==> config.mk <==
export PLATFORM = ihp-sg13g2
export DESIGN_NAME = imem_loader_flat
export DESIGN_NICKNAME = d
export VERILOG_FILES = /design/src/rtl/imem_loader_pkg.sv /design/src/rtl/imem_loader_if.sv /design/src/rtl/imem_loader_word_assembler.sv /design/src/rtl/imem_loader.sv /design/src/flat_wrapper.sv
export SDC_FILE = /design/constraint.sdc
export NUM_CORES = 1
export LEC_CHECK = 0
export ABC_AREA = 1
export BUFFER_PORTS_ARGS = -buffer_cell sg13g2_buf_2
export CAP_MARGIN = 10
export CORE_MARGIN = 22
export CORE_UTILIZATION = 50
export DETAILED_ROUTE_END_ITERATION = 12
export PLACE_DENSITY_LB_ADDON = 0.15
export SLEW_MARGIN = 20
export SYNTH_ARGS = -nofsm -noshare
export SYNTH_HDL_FRONTEND = slang
export SYNTH_SLANG_ARGS = --single-unit
==> constraint.sdc <==
create_clock -name CLK -period 3.55 [get_ports CLK]
set_input_delay 0.5325 -clock CLK [delete_from_list [all_inputs] [get_ports CLK]]
set_output_delay 0.5325 -clock CLK [all_outputs]
set_load 0.02 [all_outputs]
==> src/rtl/imem_loader_pkg.sv <==
// Shared types and constants for the instruction-memory loader.
package imem_pkg;

  typedef enum logic [2:0] {
    IDLE,
    LEN_HI,
    LEN_LO,
    DATA,
    CSUM,
    DONE,
    ERR
  } state_t;

  localparam int unsigned MEM_BYTES_DEFAULT = 1024;
  localparam int unsigned WORD_BYTES        = 4;

endpackage

==> src/rtl/imem_loader_if.sv <==
// Byte-stream handshake plus instruction-memory write port of the loader.
interface imem_loader_if #(
  parameter int unsigned ADDR_W = 10
);
  logic              byte_valid;
  logic [7:0]        byte_data;
  logic              byte_ready;
  logic              mem_we;
  logic [ADDR_W-1:0] mem_waddr;
  logic [31:0]       mem_wdata;

  modport master (
    output byte_valid, byte_data,
    input  byte_ready, mem_we, mem_waddr, mem_wdata
  );

  modport slave (
    input  byte_valid, byte_data,
    output byte_ready, mem_we, mem_waddr, mem_wdata
  );
endinterface

==> src/rtl/imem_loader_word_assembler.sv <==
// Shifts stream bytes MSB-first into 32-bit words; word_valid marks the 4th byte.
module word_assembler (
  input  logic        clk,
  input  logic        rst,
  input  logic        clr,
  input  logic        en,
  input  logic [7:0]  din,
  output logic [31:0] word,
  output logic        word_valid
);

  logic [23:0] shift;
  logic [1:0]  cnt;

  // The completed word combines the three held bytes with the byte in flight.
  assign word       = {shift, din};
  assign word_valid = en && (cnt == 2'd3);

  always_ff @(posedge clk or posedge rst) begin
    if (rst) begin
      shift <= '0;
      cnt   <= '0;
    end else if (clr) begin
      shift <= '0;
      cnt   <= '0;
    end else if (en) begin
      shift <= {shift[15:0], din};
      cnt   <= cnt + 2'd1;
    end
  end

endmodule

==> src/rtl/imem_loader.sv <==
// Receives a length/data/checksum framed byte stream and writes big-endian
// instruction words into instruction memory, holding the CPU via busy.
module imem_loader
  import imem_pkg::*;
#(
  parameter int unsigned MEM_BYTES = MEM_BYTES_DEFAULT,
  parameter int unsigned ADDR_W    = 10,
  parameter int unsigned BASE_ADDR = 0
) (
  input  logic          CLK,
  input  logic          RESET,
  input  logic          start,
  imem_loader_if.slave  bus,
  output logic          busy,
  output logic          done,
  output logic          err_checksum,
  output logic          err_overflow
);

  localparam logic [17:0]       CAP  = 18'(MEM_BYTES - BASE_ADDR);
  localparam logic [ADDR_W-1:0] BASE = ADDR_W'(BASE_ADDR);

  state_t state, state_nxt;

  logic              rdy;
  logic              xfer;
  logic              take_start;
  logic [15:0]       len;
  logic [15:0]       word_idx;
  logic [7:0]        csum_acc;
  logic [17:0]       len_x4;
  logic              overflow;
  logic              last_word;
  logic [31:0]       asm_word;
  logic              asm_valid;
  logic              mem_we_q;
  logic [ADDR_W-1:0] mem_waddr_q;
  logic [31:0]       mem_wdata_q;

  assign rdy       = (state == LEN_HI) || (state == LEN_LO) ||
                     (state == DATA)   || (state == CSUM);
  assign xfer      = bus.byte_valid && rdy;
  assign len_x4    = {len[15:8], bus.byte_data, 2'b00};
  assign overflow  = len_x4 > CAP;
  assign last_word = (word_idx == (len - 16'd1));

  assign bus.byte_ready = rdy;
  assign bus.mem_we     = mem_we_q;
  assign bus.mem_waddr  = mem_waddr_q;
  assign bus.mem_wdata  = mem_wdata_q;
  assign busy           = rdy;
  assign done           = (state == DONE);

  word_assembler u_asm (
    .clk        (CLK),
    .rst        (RESET),
    .clr        (take_start),
    .en         (xfer && (state == DATA)),
    .din        (bus.byte_data),
    .word       (asm_word),
    .word_valid (asm_valid)
  );

  always_ff @(posedge CLK or posedge RESET) begin
    if (RESET) state <= IDLE;
    else       state <= state_nxt;
  end

  always_comb begin
    state_nxt  = state;
    take_start = 1'b0;
    case (state)
      IDLE, DONE, ERR: begin
        if (start) begin
          state_nxt  = LEN_HI;
          take_start = 1'b1;
        end
      end
      LEN_HI: if (xfer) state_nxt = LEN_LO;
      LEN_LO: begin
        if (xfer) begin
          if (overflow)                                  state_nxt = ERR;
          else if ({len[15:8], bus.byte_data} == 16'd0) state_nxt = CSUM;
          else                                           state_nxt = DATA;
        end
      end
      DATA:    if (asm_valid && last_word) state_nxt = CSUM;
      CSUM:    if (xfer) state_nxt = DONE;
      default: state_nxt = IDLE;
    endcase
  end

  // Write port is registered, so the last word's strobe lands in the CSUM cycle.
  always_ff @(posedge CLK or posedge RESET) begin
    if (RESET) begin
      len          <= '0;
      word_idx     <= '0;
      csum_acc     <= '0;
      err_checksum <= 1'b0;
      err_overflow <= 1'b0;
      mem_we_q     <= 1'b0;
      mem_waddr_q  <= '0;
      mem_wdata_q  <= '0;
    end else begin
      mem_we_q <= 1'b0;
      if (take_start) begin
        len          <= '0;
        word_idx     <= '0;
        csum_acc     <= '0;
        err_checksum <= 1'b0;
        err_overflow <= 1'b0;
      end
      if (xfer) begin
        case (state)
          LEN_HI: begin
            len[15:8] <= bus.byte_data;
            csum_acc  <= csum_acc ^ bus.byte_data;
          end
          LEN_LO: begin
            len[7:0] <= bus.byte_data;
            csum_acc <= csum_acc ^ bus.byte_data;
            if (overflow) err_overflow <= 1'b1;
          end
          DATA: csum_acc <= csum_acc ^ bus.byte_data;
          CSUM: if (bus.byte_data != csum_acc) err_checksum <= 1'b1;
          default: ;
        endcase
      end
      if (asm_valid) begin
        mem_we_q    <= 1'b1;
        mem_wdata_q <= asm_word;
        mem_waddr_q <= BASE + ADDR_W'(word_idx * 16'(WORD_BYTES));
        word_idx    <= word_idx + 16'd1;
      end
    end
  end

endmodule

==> src/flat_wrapper.sv <==
// flat-port wrapper written by rule: the top's interface ports become plain ports
module imem_loader_flat import imem_pkg::*;
#(
  parameter int unsigned MEM_BYTES = MEM_BYTES_DEFAULT,
  parameter int unsigned ADDR_W    = 10,
  parameter int unsigned BASE_ADDR = 0
)
  (CLK, RESET, start, busy, done, err_checksum, err_overflow, bus_byte_valid, bus_byte_data, bus_byte_ready, bus_mem_we, bus_mem_waddr, bus_mem_wdata);
  imem_loader_if #(.ADDR_W(ADDR_W)) bus_i ();
  input  logic CLK;
  input  logic RESET;
  input  logic start;
  output logic busy;
  output logic done;
  output logic err_checksum;
  output logic err_overflow;
  input wire logic [$bits(bus_i.byte_valid)-1:0] bus_byte_valid;
  input wire logic [$bits(bus_i.byte_data)-1:0] bus_byte_data;
  output wire logic [$bits(bus_i.byte_ready)-1:0] bus_byte_ready;
  output wire logic [$bits(bus_i.mem_we)-1:0] bus_mem_we;
  output wire logic [$bits(bus_i.mem_waddr)-1:0] bus_mem_waddr;
  output wire logic [$bits(bus_i.mem_wdata)-1:0] bus_mem_wdata;
  assign bus_i.byte_valid = bus_byte_valid;
  assign bus_i.byte_data = bus_byte_data;
  assign bus_byte_ready = bus_i.byte_ready;
  assign bus_mem_we = bus_i.mem_we;
  assign bus_mem_waddr = bus_i.mem_waddr;
  assign bus_mem_wdata = bus_i.mem_wdata;
  imem_loader #(.MEM_BYTES(MEM_BYTES), .ADDR_W(ADDR_W), .BASE_ADDR(BASE_ADDR)) u_core (.CLK(CLK), .RESET(RESET), .start(start), .bus(bus_i), .busy(busy), .done(done), .err_checksum(err_checksum), .err_overflow(err_overflow));
endmodule
==> results.yml, run 1 <==
outcome:
  status: "complete, but fails checks"
  violations: "fanout limit"
global_routing:
  grt_pass1_vias: 4293
  antenna_found_initial: 0
  grt_pass1_wl_um: 27600
  overflow: 0
  grt_max_degree: 17
  track_usage: 0.0715
timing:
  hold_viol: 0
  min_period_ps: 1900
  slew_viol_final: 0
  min_period_over_period: 0.534
  fmax_mhz: 528
  setup_viol: 0
  fin_setup_tns_ps: 0
  fanout_violations: 1
  slew_headroom: 0.883
  worstMarginPinSlew_ps: 293
  clock_skew_ps: 8.21
  rsz0062_at_grt: "no"
cts:
  cts_buffers: 17
  cts.sink_count: 112
  postCtsSetupRepairBufs: 0
  clock_path_buffers: 2
  cts_resized: 0
  clk_latency_ps: 300
  cts_hold_buf: 0
  ctsHtreeMaxLevel: 4
  tritoncts: "built"
  path_clk_slew_ps: 30
  ctsRootBufferMaster: "buf_8"
placed_design:
  gp_congestion: 0.528
  dpl.hpwl_um: 13500
  portBuffers: 57
routing:
  dr_total_vias: 4223
  drt_iter0_drc: 229
  drt_pre_antenna_iters: 4
  routedWlPerCell_um: 24.7
  vias_per_cell: 6.06
  drc_errors: 0
  routed_wl_um: 17200
  ant_nets: 0
critical_path:
  cp_max_fo: 7
  crit_start: "u_core.state[1]"
  r2r_setup_slack_ps: 1650
  timing.rr.end: "u_core.state[2]"
  cp.required_ps: 3730
  worstPathCellList: "nand2_1, nor2b_2, nand3_1, a21oi_1, nand2_1, nor2_1, nand2_1, nor2_1, nand3_1, nor2b_1, nand3_1, nor2b_2, nand2_2, nand2_2, nand2_2, nand2_1, nand2_1"
  worstPathArrival_ps: 2070
  reg2reg_from: "u_core.state[1]"
  cp_common_cell: "nand2_1"
  startpoint_type: "register"
  cpPeakStageDelay_ps: 280
  reg2reg_depth: 17
  critPathKind: "reg -> reg"
  end_kind: "register"
  critical_path.slowest_cell: "nand3_1"
hold_path:
  holdPathEnd: "u_core.u_asm.shift[23]"
  hold_depth: 2
  hold_path_class: "reg -> reg"
  min-delay-start: "u_core.u_asm.shift[15]"
floorplan:
  pin_count: 60
  initial_utilization: 0.511
  n_tap_cell: 0
  die_area_um2: 33500
  rows: 36
  die_h_um: 183
  core_region_area_um2: 18900
  die_w_um: 183
final_layout:
  nNetsFinal: 711
  area.growth.synth_to_final_pct: 14.6
  post_route_cells_drive_above_1_share: 0.142
  fillCellCount: 1004
  regArea_um2: 5490
  final_common_cell: "nand2_1"
  multi_input_area_um2: 3520
  antenna_cells: 0
  mostFrequentLayoutCells: "nand2_1, dfrbpq_1, o21ai_1"
synthesis:
  synth-xor-area-share: 0.0271
  synth_cell_type_count: 26
  seq_area_frac_synth: 0.568
  synth_area_per_cell_um2: 16.0
  synth_largest_area_cell: "dfrbpq_1"
  synth-seq-cells: 112
  synth_top_area_frac: 0.568
  synth_mux_area_frac: 0.0244
  synth-simple-area-share: 0.210
  syn_area_um2: 9650
  synth_warnings: 1
  synth_cells: 602
  synth_compound_area_frac: 0.104
  synth_comb_area_leader: "simple AND/OR/NAND/NOR gates"
  synth_area_leaders: "dfrbpq_1, o21ai_1, nand2_1, nand3_1, inv_1"
power_and_ir_drop:
  power_uw: 4070
  power_density_nw_per_um2: 368
  p_leak_uw: 0.551
  ir_worst_vdd_v: 0.00686
flow_run:
  maxCapViolCount: 0
-- cells by family (layout without fill, tap and decap cells) --
kind of cell / after synthesis / count (layout)
and+or+nand+nor: 244 / 244
DFF: 112 / 112
AOI/OAI and AO/OA: 109 / 109
buffers and inverters: 105 / 199
xor gates and xnor gates: 18 / 18
muxes: 13 / 13
other: 1 / 2
-- worst max-delay path by stage --
stage                               to  slack (ps)
2_1_floorplan  u_core.bus.mem_waddr[2]         890
3_5_place_dp           u_core.state[2]        1490
3_3_place_gp           u_core.state[0]        1590
6_report               u_core.state[2]        1650
5_1_grt                u_core.state[0]        1380
4_1_cts                u_core.state[2]        1650
-- cell type report --
type	instances	share of cell area
tie	2	0.00131
inverter	78	0.0389
sequential	112	0.496
clock buffer	17	0.0677
timing repair buffer	104	0.0776
multi-input combinational	384	0.319
-- state kept, by name, summed over array words and instances, names as in the netlist --
signal                cells
u_core.err_overflow       1
u_core.word_idx          16
u_core.u_asm.shift       24
u_core.bus.mem_waddr      8
u_core.state              3
u_core.bus.mem_wdata     32
u_core.bus.mem_we         1
u_core.csum_acc           8
u_core.err_checksum       1
u_core.len               16
u_core.u_asm.cnt          2
-- synth_stat cells --
cell      instances
nor2b_1           2
nor2_2            6
nand4_1           4
nand2b_1          4
o21ai_1          93
dfrbpq_1        112
nand3_1          67
inv_2             3
mux2_1           13
buf_4             1
nand2_1         116
a21oi_1          12
xor2_1           11
xnor2_1           7
buf_2             1
nor2b_2           2
nor4_1            3
a21o_1            2
nand2_2          13
tielo             1
nor3_1            5
buf_1            25
nor3_2            1
a22oi_1           2
inv_1            75
nor2_1           21
-- through the flow --
stage	instance area, um2	std cells	util	hold WS [ps]	setup slack [ps]
detailed placement	10300	680	0.546	282	1490
global placement	10300	680	0.546	278	1590
global route	11100	697	0.586	300	1380
finish	11100	697	0.586	288	1650
CTS	11100	697	0.586	291	1650
floorplan	9660	603	-	268	888
-- power by group --
group / total [uW] / internal, uW / switching, uW
logic: 946 / 359 / 587
clock network: 1020 / 674 / 342
registers: 2100 / 1990 / 113
total: 4070 / 3020 / 1040
-- worst max-delay path, delay by kind of cell, from the launching register on --
kind             cells  cell delay (ps)
AND/OR/NAND/NOR     16             1410
flip-flops           1              250
AO/OA/AOI/OAI        1              120
-- routing by layer --
layer   global-route usage  wire length, um  part of all wire  vias up
Metal1                   -                -                 -     2243
Metal2               0.185             9450              0.55     1919
Metal5                   0                0                 0        -
Metal3               0.110             7460              0.43       61
Metal4                   0              279             0.016        0
No activity file was read; power rests on OpenSTA's default activity.
==> run 2: changes to the inputs <==
--- a/config.mk
+++ b/config.mk
@@ -5,7 +5,7 @@
 export SDC_FILE = /design/constraint.sdc
 export NUM_CORES = 1
 export LEC_CHECK = 0
-export ABC_AREA = 1
+export ABC_AREA = 0
 export BUFFER_PORTS_ARGS = -buffer_cell sg13g2_buf_2
 export CAP_MARGIN = 10
 export CORE_MARGIN = 22
==> constraint.sdc (replaced) <==
create_clock -name CLK -period 1.8 [get_ports CLK]
set_input_delay 0.27 -clock CLK [delete_from_list [all_inputs] [get_ports CLK]]
set_output_delay 0.27 -clock CLK [all_outputs]
set_load 0.02 [all_outputs]
==> run 2 against run 1 <==
Effect of this change: the run still ends with fanout limit unresolved; worst setup slack worse by 1400 ps; global-route usage barely moved; count of clock-buffer cells in the layout unchanged; core utilization decreased by 1.4 points; largest power group unchanged.
==> results.yml, run 2 <==
timing:
  rsz0062_at_grt: "no"
  min_period_over_period: 0.835
  slew_viol_final: 0
  setup_slack_ps: 297
  fmax_mhz: 665
  setup_viol: 0
  clock_skew_ps: 6.78
  fin_setup_tns_ps: 0
  slew_headroom: 0.844
  fanout_violations: 1
  hold_viol: 0
  worstMarginPinSlew_ps: 390
  min_period_ps: 1500
final_layout:
  mostFrequentLayoutCells: "dfrbpq_1, o21ai_1, nand2_1"
  regArea_um2: 5490
  area.growth.synth_to_final_pct: 11.5
  final_common_cell: "dfrbpq_1"
  antenna_cells: 0
  largest_reg_flops: 32
  postLayoutCellArea_um2: 11400
  nNetsFinal: 689
  fin_cells: 675
  fillCellCount: 1037
  postLayoutCoreUtil: 0.572
  multi_input_area_um2: 4090
  post_route_cells_drive_above_1_share: 0.123
routing:
  ant_nets: 0
  vias_per_cell: 6.42
  drc_errors: 0
  drt_pre_antenna_iters: 4
  dr_total_vias: 4332
  drt_iter0_drc: 203
  routed_wl_um: 18500
  routedWlPerCell_um: 27.5
synthesis:
  seq_area_frac_synth: 0.535
  synth-seq-cells: 112
  synth_top_area_frac: 0.535
  synth_cell_type_count: 36
  synth_largest_area_cell: "dfrbpq_1"
  synth.most_common_cell: "dfrbpq_1"
  syn_area_um2: 10300
  synthFlopType: "dfrbpq_1"
  synth_area_leaders: "dfrbpq_1, o21ai_1, mux2_1, nand2_1, a21oi_1"
  synth_area_per_cell_um2: 17.4
  synth_cells: 591
  synth_common_cells: "dfrbpq_1, o21ai_1, nand2_1"
  synth_warnings: 1
cts:
  cts_resized: 0
  tritoncts: "built"
  clk_latency_ps: 300
  path_clk_slew_ps: 30
  ctsRootBufferMaster: "buf_8"
  clock_path_buffers: 2
  cts_hold_buf: 0
  cts_buffers: 17
  postCtsSetupRepairBufs: 0
  cts.sink_count: 112
  ctsHtreeMaxLevel: 4
hold_path:
  hold_depth: 3
  holdPathEnd: "u_core.u_asm.shift[7]"
  hold_path_class: "in -> reg"
  min-delay-start: "bus_byte_data[7]"
power_and_ir_drop:
  p_sw_uw: 1990
  p_int_uw: 6290
  power_frac_seq: 0.551
  power_density_nw_per_um2: 724
  power_frac_clock: 0.243
  p_sw_frac: 0.240
  pwr-share-comb: 0.206
  ir_worst_vdd_v: 0.00868
  p_leak_uw: 0.607
placed_design:
  gp_congestion: 0.538
  place_ws_ps: 221
  portBuffers: 57
  dpl.hpwl_um: 14200
  dp_cells: 658
  place_area_um2: 10700
outcome:
  status: "complete, but fails checks"
  violations: "fanout limit"
critical_path:
  reg2reg_from: "u_core.word_idx[1]"
  end_kind: "register"
  timing.rr.end: "u_core.word_idx[14]"
  reg2reg_depth: 6
  startpoint_type: "register"
  cp_max_fo: 8
  worstPathArrival_ps: 1680
  critPathKind: "reg -> reg"
  cp.required_ps: 1970
  r2r_setup_slack_ps: 300
floorplan:
  rows: 37
  n_tap_cell: 0
  die_h_um: 187
  pin_count: 60
  die_area_um2: 35000
  initial_utilization: 0.513
  core_region_area_um2: 20000
  die_w_um: 187
global_routing:
  grt_pass1_wl_um: 29300
  track_usage: 0.0714
  antenna_found_initial: 0
  overflow: 0
  grt_pass1_vias: 4456
  grt_max_degree: 17
flow_run:
  maxCapViolCount: 0
## run 2: area by class of cell
class                           count  share of cell area
Clock buffer                       17              0.0655
Inverter                           18             0.00889
Multi-Input combinational cell    404               0.358
Sequential cell                   112               0.480
Tie cell                            2             0.00127
Timing Repair Buffer              122              0.0866
## run 2: metal layers
layer | share of wire | wire, um | global-route usage | up-vias
Metal2 | 0.51 | 9430 | 0.172 | 1994
Metal3 | 0.47 | 8690 | 0.119 | 74
Metal5 | 0 | 0 | 0 | -
Metal1 | - | - | - | 2264
Metal4 | 0.023 | 422 | 0 | 0
## run 2: worst max-delay path by stage
stage,from,end,slack [ps],depth (start not counted)
2_1_floorplan,RESET,u_core.bus.mem_waddr[2],340,1
3_3_place_gp,bus_byte_valid,u_core.bus.mem_wdata[28],290,7
3_5_place_dp,bus_byte_valid,u_core.bus.mem_wdata[24],220,7
4_1_cts,u_core.len[2],u_core.state[1],320,6
5_1_grt,u_core.word_idx[1],u_core.word_idx[14],200,6
6_report,u_core.word_idx[1],u_core.word_idx[14],300,6
## run 2: critical path, stage by stage (launching register included)
cell and delay (ps):
dfrbpq_1 280, nand4_1 280, nor3_2 240, and4_1 290
a21oi_1 100, o21ai_1 120, o21ai_1 70
## run 2: power by group through the flow
stage | clock network [uW] | logic (uW) | registers [uW]
after CTS | 2050 | 1710 | 4570
after detailed placement | 0 | 1700 | 4590
after global placement | 0 | 1670 | 4580
after floorplan | 0 | 1250 | 4570
final | 2010 | 1710 | 4560
after global routing | 2130 | 1890 | 4620
## run 2: through the flow
stage / total power (uW) / hold slack (ps)
after floorplan: 5810 / 271
after global placement: 6250 / 275
after detailed placement: 6290 / 278
after CTS: 8320 / 198
after global routing: 8640 / 197
final: 8280 / 212
## run 2: cell families (layout without fill, tap and decap cells)
kind of cell | after synthesis | after routing | synth area share
simple gates | 214 | 214 | 0.183
mux | 36 | 36 | 0.0637
other cells | 1 | 2 | 0.000708
xor+xnor | 25 | 25 | 0.0354
compound gates | 129 | 129 | 0.117
flops | 112 | 112 | 0.535
buf+inv | 74 | 157 | 0.0653
==> run 3: changes to the inputs <==
==> constraint.sdc (replaced) <==
create_clock -name CLK -period 1.6 [get_ports CLK]
set_input_delay 0.24 -clock CLK [delete_from_list [all_inputs] [get_ports CLK]]
set_output_delay 0.24 -clock CLK [all_outputs]
set_load 0.02 [all_outputs]
==> run 3 against run 2 <==
Effect of this change: the run still ends with fanout limit unresolved; die area stayed put; critical path depth unchanged; global-route usage about the same; via count is essentially flat; sequential share of layout area shrank 0.11 points; sequential power rose by 12%; power grew 13%; largest cell class unchanged; largest power group unchanged.
==> results.yml, run 3 (synthesis gave the netlist of run 2 again) <==
outcome:
  status: "complete, but fails checks"
  violations: "fanout limit"
final_layout:
  fin_cells: 676
  largest_reg_flops: 32
  mostFrequentLayoutCells: "dfrbpq_1, o21ai_1, nand2_1"
  post_route_cells_drive_above_1_share: 0.129
  antenna_cells: 0
  nNetsFinal: 690
  area.growth.synth_to_final_pct: 11.7
  final_common_cell: "dfrbpq_1"
timing:
  hold_viol: 0
  fanout_violations: 1
  min_period_ps: 1480
  fin_setup_tns_ps: 0
  setup_viol: 0
  slew_viol_final: 0
  fmax_mhz: 674
  slew_headroom: 0.869
  worstMarginPinSlew_ps: 327
  rsz0062_at_grt: "no"
  clock_skew_ps: 8.51
  min_period_over_period: 0.928
  setup_slack_ps: 116
critical_path:
  worstPathArrival_ps: 1660
  cp.required_ps: 1770
  critPathKind: "reg -> reg"
  end_kind: "register"
  cp_max_fo: 8
  startpoint_type: "register"
global_routing:
  grt_pass1_vias: 4458
  overflow: 0
  grt_pass1_wl_um: 29200
  track_usage: 0.0710
  antenna_found_initial: 0
  grt_max_degree: 17
cts:
  tritoncts: "built"
  ctsHtreeMaxLevel: 4
  cts_hold_buf: 0
  clk_latency_ps: 300
  clock_path_buffers: 2
  path_clk_slew_ps: 30
  cts_buffers: 17
  cts_resized: 0
  ctsRootBufferMaster: "buf_8"
  cts.sink_count: 112
  postCtsSetupRepairBufs: 0
power_and_ir_drop:
  power_density_nw_per_um2: 815
  ir_worst_vdd_v: 0.00932
  power_uw: 9340
  p_leak_uw: 0.598
routing:
  routed_wl_um: 18500
  drc_errors: 0
  vias_per_cell: 6.40
  drt_iter0_drc: 205
  ant_nets: 0
  drt_pre_antenna_iters: 4
  routedWlPerCell_um: 27.4
  dr_total_vias: 4328
placed_design:
  place_ws_ps: 102
  gp_congestion: 0.528
  dpl.hpwl_um: 14200
  dp_cells: 659
  portBuffers: 57
hold_path:
  hold_path_class: "in -> reg"
floorplan:
  die_h_um: 187
  core_region_area_um2: 20000
  initial_utilization: 0.513
  pin_count: 60
  die_w_um: 187
  n_tap_cell: 0
  rows: 37
  die_area_um2: 35000
flow_run:
  maxCapViolCount: 0
[run 3: cell count changes in the layout (fill, tap and decap cells not counted), sizes merged]
cell  change
buf       +1
[run 3: report_power, final]
part	total [uW]	internal (uW)	switching [uW]
Clock	2250	1500	758
Combinational	1970	829	1140
Sequential	5120	4760	354
Total	9340	7090	2250
[run 3: stage by stage]
stage               hold slack, ps  instance area (um2)   util
CTS                            167                11500  0.573
floorplan                      271                10300      -
global placement               271                10700  0.535
global route                   181                11500  0.573
finish                         192                11500  0.573
detailed placement             278                10700  0.535
[run 3: per-layer routing]
layer   wire length, um  part of all wire  vias to the layer above  global-route usage
Metal5                0                 0                        -                   0
Metal2             9570              0.52                     2006               0.174
Metal4              332             0.018                        0                   0
Metal3             8620              0.47                       55               0.116
Metal1                -                 -                     2267                   -
[run 3: worst paths after layout]
path	from	end	slack, ps	depth (start not counted)
worst max register to register	u_core.len[2]	u_core.state[2]	120	6
worst min register to register	u_core.bus.mem_wdata[6]	u_core.bus.mem_wdata[6]	280	2
min in group asynchronous	RESET	u_core.u_asm.shift[8]	220	2
max in group asynchronous	RESET	u_core.u_asm.shift[20]	870	4
worst min-delay path	bus_byte_data[1]	u_core.csum_acc[1]	190	3
worst max-delay path	u_core.len[2]	u_core.state[2]	120	6
[run 3: worst max-delay path, cell delays in order, from the launching register on]
cell	delay, ps
dfrbpq_1	220
or4_1	330
nor4_1	190
mux2_1	200
a221oi_1	120
and4_1	240
or2_1	80
[run 3: cell type report]
type,instances,area (um2)
Clock buffer,17,749
Inverter,18,102
Fill cell,1083,8550
Sequential cell,112,5490
Multi-Input combinational cell,404,4090
Tie cell,2,14.5
Timing Repair Buffer,123,1020
